## src/rtl/limit_control_multich_pkg.sv

```systemverilog
`default_nettype none
// +----------------------------------------------------------------------+
// | limit_control_multich_pkg                                            |
// | Float helpers (NaN/zero detect, total-order key) and default limits. |
// | Revision: 1.0                                                        |
// +----------------------------------------------------------------------+
package limit_control_multich_pkg;

   localparam int c_FMAX_W = 64;

   localparam logic [63:0] c_UPPER_DEF_D = 64'h403B_0000_0000_0000;  // 27.0 double
   localparam logic [63:0] c_LOWER_DEF_D = 64'h4000_0000_0000_0000;  //  2.0 double
   localparam logic [63:0] c_UPPER_DEF_S = 64'h0000_0000_41D8_0000;  // 27.0 single
   localparam logic [63:0] c_LOWER_DEF_S = 64'h0000_0000_4000_0000;  //  2.0 single

   localparam logic [0:0] c_ST_IDLE = 1'b0;
   localparam logic [0:0] c_ST_RUN  = 1'b1;

   function automatic logic [63:0] f_width_mask(input int w);
      return (w == 32) ? 64'h0000_0000_FFFF_FFFF : 64'hFFFF_FFFF_FFFF_FFFF;
   endfunction

   function automatic logic f_is_zero(input logic [63:0] v, input int w);
      return (v & (f_width_mask(w) >> 1)) == 64'd0;
   endfunction

   function automatic logic f_is_nan(input logic [63:0] v, input int w);
      if (w == 32)
         return (v[30:23] == 8'hFF) && (v[22:0] != 23'd0);
      return (v[62:52] == 11'h7FF) && (v[51:0] != 52'd0);
   endfunction

   // Unsigned-comparable key; -0 collapses onto +0 first so they compare equal.
   function automatic logic [63:0] f_key(input logic [63:0] v, input int w);
      logic [63:0] n;
      n = f_is_zero(v, w) ? 64'd0 : (v & f_width_mask(w));
      if (n[w-1])
         return ~n & f_width_mask(w);
      return n ^ (64'd1 << (w - 1));
   endfunction

endpackage
`default_nettype wire

```

## src/rtl/limit_control_multich_float_cmp_pipe.sv

```systemverilog
`default_nettype none
// +----------------------------------------------------------------------+
// | float_cmp_pipe                                                       |
// | IEEE-754 a>b / a<b compare, registered CMP_LAT stages deep.          |
// | Revision: 1.0                                                        |
// +----------------------------------------------------------------------+
module float_cmp_pipe
   import limit_control_multich_pkg::*;
#(
   parameter int W       = 64,
   parameter int CMP_LAT = 1
) (
   input  logic         clk,
   input  logic         rst,
   input  logic [W-1:0] a,
   input  logic [W-1:0] b,
   output logic         agb,
   output logic         alb,
   output logic         a_nan
);

   logic [63:0] w_a64;
   logic [63:0] w_b64;
   logic [63:0] w_ka;
   logic [63:0] w_kb;
   logic [2:0]  w_res;
   logic [2:0]  r_pipe [CMP_LAT];

   always_comb begin
      w_a64 = 64'(a);
      w_b64 = 64'(b);
      w_ka  = f_key(w_a64, W);
      w_kb  = f_key(w_b64, W);
      w_res = {f_is_nan(w_a64, W), (w_ka > w_kb), (w_ka < w_kb)};
   end

   always_ff @(posedge clk or posedge rst) begin
      if (rst) begin
         for (int i = 0; i < CMP_LAT; i++)
            r_pipe[i] <= 3'b000;
      end else begin
         r_pipe[0] <= w_res;
         for (int i = 1; i < CMP_LAT; i++)
            r_pipe[i] <= r_pipe[i-1];
      end
   end

   assign a_nan = r_pipe[CMP_LAT-1][2];
   assign agb   = r_pipe[CMP_LAT-1][1];
   assign alb   = r_pipe[CMP_LAT-1][0];

endmodule
`default_nettype wire

```

## src/rtl/limit_control_multich.sv

```systemverilog
`default_nettype none
// +----------------------------------------------------------------------+
// | limit_control_multich                                                |
// | Multi-channel float clamp with programmable limits and frame FSM.    |
// | Revision: 1.0                                                        |
// +----------------------------------------------------------------------+
module limit_control_multich
   import limit_control_multich_pkg::*;
#(
   parameter int          W         = 64,
   parameter int          NCH       = 4,
   parameter int          CH_W      = 2,
   parameter int          CMP_LAT   = 1,
   parameter logic [63:0] UPPER_DEF = (W == 32) ? c_UPPER_DEF_S : c_UPPER_DEF_D,
   parameter logic [63:0] LOWER_DEF = (W == 32) ? c_LOWER_DEF_S : c_LOWER_DEF_D
) (
   input  logic            clk,
   input  logic            rst,
   input  logic            cfg_we,
   input  logic [CH_W-1:0] cfg_ch,
   input  logic [W-1:0]    cfg_upper,
   input  logic [W-1:0]    cfg_lower,
   output logic            cfg_err,
   input  logic            sta,
   input  logic            x_valid,
   input  logic [CH_W-1:0] x_ch,
   input  logic [W-1:0]    x,
   output logic            y_valid,
   output logic [CH_W-1:0] y_ch,
   output logic [W-1:0]    y,
   output logic            sat_hi,
   output logic            sat_lo,
   output logic            done_sig,
   output logic            overrun
);

   localparam int c_CNT_W = CH_W + 1;
   localparam int c_LAST  = CMP_LAT - 1;

   logic [W-1:0]    r_upper [NCH];
   logic [W-1:0]    r_lower [NCH];
   logic            r_cfg_err;
   logic            w_cfg_bad;

   logic            r_vld [CMP_LAT];
   logic [CH_W-1:0] r_ch  [CMP_LAT];
   logic [W-1:0]    r_x   [CMP_LAT];
   logic [W-1:0]    r_lo  [CMP_LAT];
   logic [W-1:0]    r_up  [CMP_LAT];

   logic            w_hi_agb, w_hi_alb, w_hi_nan;
   logic            w_lo_agb, w_lo_alb, w_lo_nan;
   logic            w_unused_cmp;

   logic            r_y_valid;
   logic [CH_W-1:0] r_y_ch;
   logic [W-1:0]    r_y;
   logic            r_sat_hi, r_sat_lo;

   logic [0:0]         r_state;
   logic [c_CNT_W-1:0] r_cnt;
   logic               r_overrun;
   logic               w_done;

   always_comb begin
      w_cfg_bad = f_is_nan(64'(cfg_lower), W) || f_is_nan(64'(cfg_upper), W) ||
                  (f_key(64'(cfg_lower), W) > f_key(64'(cfg_upper), W)) ||
                  (int'(cfg_ch) >= NCH);
   end

   always_ff @(posedge clk or posedge rst) begin
      if (rst) begin
         r_cfg_err <= 1'b0;
         for (int i = 0; i < NCH; i++) begin
            r_upper[i] <= UPPER_DEF[W-1:0];
            r_lower[i] <= LOWER_DEF[W-1:0];
         end
      end else begin
         r_cfg_err <= cfg_we && w_cfg_bad;
         if (cfg_we && !w_cfg_bad) begin
            r_upper[cfg_ch] <= cfg_upper;
            r_lower[cfg_ch] <= cfg_lower;
         end
      end
   end

   // Limits are sampled here, before any same-cycle config write lands.
   always_ff @(posedge clk or posedge rst) begin
      if (rst) begin
         for (int i = 0; i < CMP_LAT; i++) begin
            r_vld[i] <= 1'b0;
            r_ch[i]  <= '0;
            r_x[i]   <= '0;
            r_lo[i]  <= '0;
            r_up[i]  <= '0;
         end
      end else begin
         r_vld[0] <= x_valid;
         r_ch[0]  <= x_ch;
         r_x[0]   <= x;
         r_lo[0]  <= r_lower[x_ch];
         r_up[0]  <= r_upper[x_ch];
         for (int i = 1; i < CMP_LAT; i++) begin
            r_vld[i] <= r_vld[i-1];
            r_ch[i]  <= r_ch[i-1];
            r_x[i]   <= r_x[i-1];
            r_lo[i]  <= r_lo[i-1];
            r_up[i]  <= r_up[i-1];
         end
      end
   end

   float_cmp_pipe #(.W(W), .CMP_LAT(CMP_LAT)) u_cmp_hi (
      .clk   (clk),
      .rst   (rst),
      .a     (x),
      .b     (r_upper[x_ch]),
      .agb   (w_hi_agb),
      .alb   (w_hi_alb),
      .a_nan (w_hi_nan)
   );

   float_cmp_pipe #(.W(W), .CMP_LAT(CMP_LAT)) u_cmp_lo (
      .clk   (clk),
      .rst   (rst),
      .a     (x),
      .b     (r_lower[x_ch]),
      .agb   (w_lo_agb),
      .alb   (w_lo_alb),
      .a_nan (w_lo_nan)
   );

   assign w_unused_cmp = w_hi_alb ^ w_lo_agb;

   always_ff @(posedge clk or posedge rst) begin
      if (rst) begin
         r_y_valid <= 1'b0;
         r_y_ch    <= '0;
         r_y       <= '0;
         r_sat_hi  <= 1'b0;
         r_sat_lo  <= 1'b0;
      end else begin
         r_y_valid <= r_vld[c_LAST];
         if (r_vld[c_LAST]) begin
            r_y_ch <= r_ch[c_LAST];
            if (w_hi_nan || w_lo_nan) begin
               r_y      <= r_lo[c_LAST];
               r_sat_hi <= 1'b0;
               r_sat_lo <= 1'b1;
            end else if (w_hi_agb) begin
               r_y      <= r_up[c_LAST];
               r_sat_hi <= 1'b1;
               r_sat_lo <= 1'b0;
            end else if (w_lo_alb) begin
               r_y      <= r_lo[c_LAST];
               r_sat_hi <= 1'b0;
               r_sat_lo <= 1'b1;
            end else begin
               r_y      <= r_x[c_LAST];
               r_sat_hi <= 1'b0;
               r_sat_lo <= 1'b0;
            end
         end
      end
   end

   // done is decoded from registered state so it lines up with the last y_valid.
   assign w_done = (r_state == c_ST_RUN) && r_y_valid &&
                   (r_cnt == c_CNT_W'(NCH - 1));

   always_ff @(posedge clk or posedge rst) begin
      if (rst) begin
         r_state   <= c_ST_IDLE;
         r_cnt     <= '0;
         r_overrun <= 1'b0;
      end else begin
         case (r_state)
            c_ST_IDLE: begin
               if (sta) begin
                  r_state <= c_ST_RUN;
                  r_cnt   <= '0;
               end
            end
            default: begin
               if (w_done) begin
                  r_cnt   <= '0;
                  r_state <= sta ? c_ST_RUN : c_ST_IDLE;
               end else begin
                  if (r_y_valid)
                     r_cnt <= r_cnt + 1'b1;
                  if (sta)
                     r_overrun <= 1'b1;
               end
            end
         endcase
      end
   end

   assign cfg_err  = r_cfg_err;
   assign y_valid  = r_y_valid;
   assign y_ch     = r_y_ch;
   assign y        = r_y;
   assign sat_hi   = r_sat_hi;
   assign sat_lo   = r_sat_lo;
   assign done_sig = w_done;
   assign overrun  = r_overrun;

endmodule
`default_nettype wire

```

## config.mk

```make
export PLATFORM = ihp-sg13g2
export DESIGN_NAME = limit_control_multich
export DESIGN_NICKNAME = d
export VERILOG_FILES = /design/src/rtl/limit_control_multich_pkg.sv /design/src/rtl/limit_control_multich_float_cmp_pipe.sv /design/src/rtl/limit_control_multich.sv
export SDC_FILE = /design/constraint.sdc
export NUM_CORES = 2
export LEC_CHECK = 0
export BUFFER_PORTS_ARGS = -buffer_cell sg13g2_buf_2
export CORE_UTILIZATION = 45
export DETAILED_ROUTE_END_ITERATION = 8
export PLACE_DENSITY = 0.63
export SKIP_LAST_GASP = 1
export SLEW_MARGIN = 25
export SYNTH_ARGS = -nofsm -noshare
export SYNTH_HDL_FRONTEND = slang
export SYNTH_SLANG_ARGS = --single-unit
export TNS_END_PERCENT = 5
```

## constraint.sdc

```tcl
create_clock -name clk -period 13.9 [get_ports clk]
set_clock_uncertainty 0.05 [all_clocks]
set_input_delay 1.39 -clock clk [delete_from_list [all_inputs] [get_ports clk]]
set_output_delay 1.39 -clock clk [all_outputs]
set_load 0.05 [all_outputs]
```

==> impl_results.html <==
<table>
<tr><th>Metric</th><th>Value</th></tr>
<tr><th colspan="2">Status</th></tr>
<tr><td>Outcome</td><td>complete, but fails checks</td></tr>
<tr><td>Violations in the final reports</td><td>fanout limit</td></tr>
<tr><th colspan="2">Global route</th></tr>
<tr><td>Number of global-route vias before repair</td><td>between 30,000 and 40,000</td></tr>
<tr><td>Global-route wire length before repair</td><td>roughly 270,000 um</td></tr>
<tr><td>Overflow after GRT</td><td>0</td></tr>
<tr><td>Pin count of the biggest net entering global routing</td><td>17</td></tr>
<tr><td>Total global-route track usage</td><td>0.114</td></tr>
<tr><td>Initial antenna violation count</td><td>2</td></tr>
<tr><th colspan="2">Clock tree</th></tr>
<tr><td>H-tree lvl count</td><td>4</td></tr>
<tr><td>Clock sink count</td><td>between 700 and 800</td></tr>
<tr><td>Clock tree from TritonCTS</td><td>done</td></tr>
<tr><td>Number of buffers inserted to repair setup after CTS</td><td>0</td></tr>
<tr><td>Clock buffer depth</td><td>3</td></tr>
<tr><td>Cts repair resizes</td><td>0</td></tr>
<tr><td>Total clock buffers created by CTS</td><td>between 100 and 150</td></tr>
<tr><td>Latest clock arrival within the worst-skew pair</td><td>~0.36 ns</td></tr>
<tr><td>Clock-pin slew of the registers on the worst-case setup and hold paths</td><td>0.03 ns</td></tr>
<tr><td>Buffer type at the clock tree root</td><td>sg13g2_buf_16</td></tr>
<tr><td>Number of hold buffers added after cts</td><td>0</td></tr>
<tr><th colspan="2">Routing</th></tr>
<tr><td>DRC</td><td>0</td></tr>
<tr><td>Vias per Instance</td><td>7.21</td></tr>
<tr><td>Average routed wire per standard cell</td><td>~44 um</td></tr>
<tr><td>Drt total wl</td><td>roughly 190,000 um</td></tr>
<tr><td>DRT antenna net count</td><td>0</td></tr>
<tr><td>Iteration count of the initial detailed-routing pass</td><td>5</td></tr>
<tr><td>Violation count after the first detailed-routing iteration</td><td>roughly 2,100</td></tr>
<tr><td>Vias</td><td>~31,000</td></tr>
<tr><th colspan="2">Die</th></tr>
<tr><td>Vertical die dimension</td><td>457 um</td></tr>
<tr><td>Number of I/O pins</td><td>roughly 270</td></tr>
<tr><td>Overall die width</td><td>between 400 and 500 um</td></tr>
<tr><td>Tap Cells</td><td>0</td></tr>
<tr><td>Die ar.</td><td>~0.21 mm^2</td></tr>
<tr><td>Std cell rows</td><td>about 110</td></tr>
<tr><td>Initial cell density of the core</td><td>0.454</td></tr>
<tr><td>Area of the core</td><td>0.177 mm^2</td></tr>
<tr><th colspan="2">Pwr</th></tr>
<tr><td>Power per Cell Area</td><td>about 94 mW/mm^2</td></tr>
<tr><td>Switching part of the total</td><td>0.244</td></tr>
<tr><td>Static leakage</td><td>6330 nW</td></tr>
<tr><td>Net switching power</td><td>just under 2 mW</td></tr>
<tr><td>Flop pwr share</td><td>0.519</td></tr>
<tr><td>Proportion of power drawn by combinational gates</td><td>0.226</td></tr>
<tr><td>Clock share of power</td><td>0.256</td></tr>
<tr><td>Power after layout</td><td>approximately 8.0 mW</td></tr>
<tr><td>Internal Power</td><td>6.04 mW</td></tr>
<tr><td>Maximum vdd ir drop</td><td>0.00310 V</td></tr>
<tr><th colspan="2">Yosys</th></tr>
<tr><td>Top flip-flop cell by instance count after synthesis</td><td>sg13g2_dfrbpq_1</td></tr>
<tr><td>Synth Area per Inst</td><td>20.6 um^2</td></tr>
<tr><td>Count of distinct cell types in the synthesized netlist</td><td>35</td></tr>
<tr><td>Cell Area, Synth</td><td>between 0.08 and 0.09 mm^2</td></tr>
<tr><td>Sequential area share after synthesis</td><td>0.479</td></tr>
<tr><td>Mapped Nets</td><td>slightly above 4,000</td></tr>
<tr><td>Number of synthesized register bits</td><td>slightly below 800</td></tr>
<tr><td>Synthesis warning total</td><td>1</td></tr>
<tr><td>Number of cells produced by synthesis</td><td>approximately 3,900</td></tr>
<tr><th colspan="2">Setup path</th></tr>
<tr><td>Buf/Inv on CP</td><td>6</td></tr>
<tr><td>Kind of start point of the critical path</td><td>input port</td></tr>
<tr><td>Critical path, cell by cell</td><td>buf_2, nor4_1, nand4_1, nor4_2, a21oi_2, xnor2_1, buf_1, mux2_1, nor4_2, a221oi_1, o21ai_1, o21ai_1, nand3_1, nor4_2, buf_1, buf_1, buf_1, buf_1, mux2_1</td></tr>
<tr><td>Critical path's largest stage delay</td><td>0.71 ns</td></tr>
<tr><td>Worst path top cell family by delay</td><td>simple AND/OR/NAND/NOR gates</td></tr>
<tr><td>Slowest cell on the critical path</td><td>sg13g2_xnor2_1</td></tr>
<tr><td>R2R cell count</td><td>19</td></tr>
<tr><td>Data required time of the worst path</td><td>roughly 14 ns</td></tr>
<tr><td>Arrival time of the worst setup path</td><td>approximately 7 ns</td></tr>
<tr><td>Critical path fanouts, max</td><td>8</td></tr>
<tr><td>Critical Path Most Common Cell</td><td>sg13g2_buf_1</td></tr>
<tr><td>Critical path depth in cells</td><td>19</td></tr>
<tr><td>Crit end category</td><td>register</td></tr>
<tr><td>Critical setup path kind</td><td>input port to register</td></tr>
<tr><th colspan="2">Layout</th></tr>
<tr><td>Fraction of final layout cells with drive strength greater than 1</td><td>0.0975</td></tr>
<tr><td>Diodes inserted</td><td>0</td></tr>
<tr><td>Non-filler instance count after layout</td><td>about 4,300</td></tr>
<tr><td>Layout overhead on the synthesized area</td><td>6.32%</td></tr>
<tr><td>Summed area of non-filler cells in the final layout</td><td>0.0854 mm^2</td></tr>
<tr><td>Share of the core filled with cells</td><td>0.482</td></tr>
<tr><td>Total Nets Final</td><td>between 4,000 and 5,000</td></tr>
<tr><th colspan="2">Timing</th></tr>
<tr><td>RSZ-0062 raised after global routing</td><td>false</td></tr>
<tr><td>Max-slew headroom</td><td>0.677</td></tr>
<tr><td>Final Slew Violations</td><td>0</td></tr>
<tr><td>Achievable Freq</td><td>roughly 150 MHz</td></tr>
<tr><td>Post-route clock period utilization</td><td>0.478</td></tr>
<tr><td>Final count of hold timing violations</td><td>0</td></tr>
<tr><td>Shortest period the worst path allows</td><td>approximately 6.6 ns</td></tr>
<tr><td>Number of max-fanout violations in the final report</td><td>1</td></tr>
<tr><td>Number of endpoints failing setup at the final stage</td><td>0</td></tr>
<tr><td>Final setup TNS</td><td>0 ns</td></tr>
<tr><td>Slew at the pin closest to its max-slew limit</td><td>slightly above 0.8 ns</td></tr>
<tr><th colspan="2">Placement</th></tr>
<tr><td>Post-place instance area</td><td>between 0.07 and 0.08 mm^2</td></tr>
<tr><td>Placed wire-length estimate</td><td>roughly 150,000 um</td></tr>
<tr><td>Cell count after placement</td><td>between 4,000 and 5,000</td></tr>
<tr><td>Total of buffers placed on input and output ports</td><td>between 200 and 300</td></tr>
<tr><td>Routability-driven placement congestion ratio</td><td>between 0.5 and 0.6</td></tr>
<tr><th colspan="2">Min path</th></tr>
<tr><td>HP Class</td><td>register to register</td></tr>
<tr><td>Worst hold path stage count</td><td>1</td></tr>
<tr><th colspan="2">Flow run</th></tr>
<tr><td>Maxcap violations</td><td>0</td></tr>
</table>
[final timing paths]
path,startpoint,endpoint,slack (ns)
min in group asynchronous,rst,r_lo[7],1.29
worst min register to register,overrun,overrun,0.23
worst min-delay path,overrun,overrun,0.23
worst max-delay path,cfg_lower[41],r_upper[242],7.26
max in group asynchronous,rst,r_lower[102],10.19
worst max register to register,r_upper[8],u_cmp_hi.r_pipe[1],9.96
[Yosys cell counts, types with 57 or more instances]
| cell | count | area (um^2) |
|---|---|---|
| sg13g2_dfrbpq_1 | 785 | 38500 |
| sg13g2_mux2_1 | 566 | 10300 |
| sg13g2_xnor2_1 | 328 | 4760 |
| sg13g2_o21ai_1 | 276 | 2500 |
| sg13g2_nor2_1 | 187 | 1360 |
| sg13g2_buf_1 | 179 | 1300 |
| sg13g2_inv_1 | 171 | 931 |
| sg13g2_a21oi_1 | 131 | 1190 |
| sg13g2_mux4_1 | 126 | 4800 |
| sg13g2_buf_2 | 101 | 916 |
| sg13g2_xor2_1 | 101 | 1470 |
| sg13g2_buf_4 | 96 | 1390 |
| sg13g2_a22oi_1 | 95 | 1030 |
| sg13g2_nor4_1 | 93 | 1010 |
| sg13g2_nand2_1 | 92 | 668 |
| sg13g2_nand3_1 | 66 | 599 |
| sg13g2_nor3_1 | 62 | 562 |
| sg13g2_nand2b_1 | 57 | 517 |
[per-stage QoR]
step / hold WS, ns / setup slack, ns
5_1_grt: 0.245 / 6.78
3_3_place_gp: 0.225 / 6.69
3_5_place_dp: 0.226 / 6.68
6_report: 0.231 / 7.26
2_1_floorplan: 0.141 / 5.65
4_1_cts: 0.236 / 7.09
[kinds of logic after synthesis]
group | synth area share
flops | 0.479
compound gates | 0.0745
simple gates | 0.0882
xor+xnor | 0.0776
mux | 0.188
buf+inv | 0.0931
[power by group through the flow]
stage / registers (mW) / logic, mW / clock network (mW)
floorplan: 4.32 / 1.21 / 0
global placement: 4.17 / 1.77 / 0
detailed placement: 4.17 / 1.78 / 0
CTS: 4.15 / 1.79 / 2.05
global route: 4.20 / 1.95 / 2.13
finish: 4.15 / 1.81 / 2.05
[routing by layer]
layer	share of wire	routed length, um	up-vias	global-route usage
Metal3	0.49	92200	862	0.202
Metal1	-	-	15100	-
Metal2	0.47	89100	14900	0.253
Metal4	0.036	6860	21	0.00305
Metal5	0.00066	125	-	0
[flip-flops by register name, summed over array words and instances, names as in the netlist, 2 cells and up]
| signal | count |
|---|---|
| r_x | 64 |
| u_cmp_hi.r_pipe | 2 |
| r_cnt | 3 |
| y | 64 |
| r_ch | 2 |
| r_lower | 256 |
| r_upper | 256 |
| r_lo | 64 |
| y_ch | 2 |
| r_up | 64 |
[layout make-up]
type / instances / area (um^2)
clock buffers: 130 / 5900
clock inverters: 1 / 5.44
fillers: 9741 / 91700
inverters: 171 / 933
multi-input cells: 2480 / 34400
flip-flops and latches: 785 / 38500
repair buffers: 720 / 5720
[layout by cell type (no fill, tap or decap)]
master / synthesis / final
sg13g2_nor4_1: 93 / 93
sg13g2_nor2_2: 1 / 1
sg13g2_and2_1: 22 / 22
sg13g2_a221oi_1: 46 / 46
sg13g2_a21oi_2: 3 / 3
sg13g2_nand4_1: 50 / 50
sg13g2_buf_16: 46 / 130
sg13g2_nor2b_1: 28 / 28
sg13g2_or4_1: 11 / 11
sg13g2_a22oi_1: 95 / 95
sg13g2_nor3_1: 62 / 62
sg13g2_mux2_1: 566 / 566
sg13g2_buf_2: 101 / 272
sg13g2_and3_1: 12 / 12
sg13g2_a21o_1: 43 / 43
sg13g2_nor3_2: 1 / 1
sg13g2_nor4_2: 10 / 10
sg13g2_or2_1: 34 / 34
sg13g2_and4_1: 6 / 6
sg13g2_nor2_1: 187 / 187
sg13g2_a21oi_1: 131 / 131
sg13g2_inv_2: 0 / 1
sg13g2_buf_1: 179 / 448
sg13g2_or3_1: 12 / 12
sg13g2_xnor2_1: 328 / 328
sg13g2_nand3_1: 66 / 66
sg13g2_xor2_1: 101 / 101
sg13g2_dfrbpq_1: 785 / 785
sg13g2_o21ai_1: 276 / 276
sg13g2_nand2_1: 92 / 92
sg13g2_mux4_1: 126 / 126
sg13g2_inv_1: 171 / 171
sg13g2_nand3b_1: 21 / 21
sg13g2_nand2b_1: 57 / 57
(Power assumes the default switching activity.)
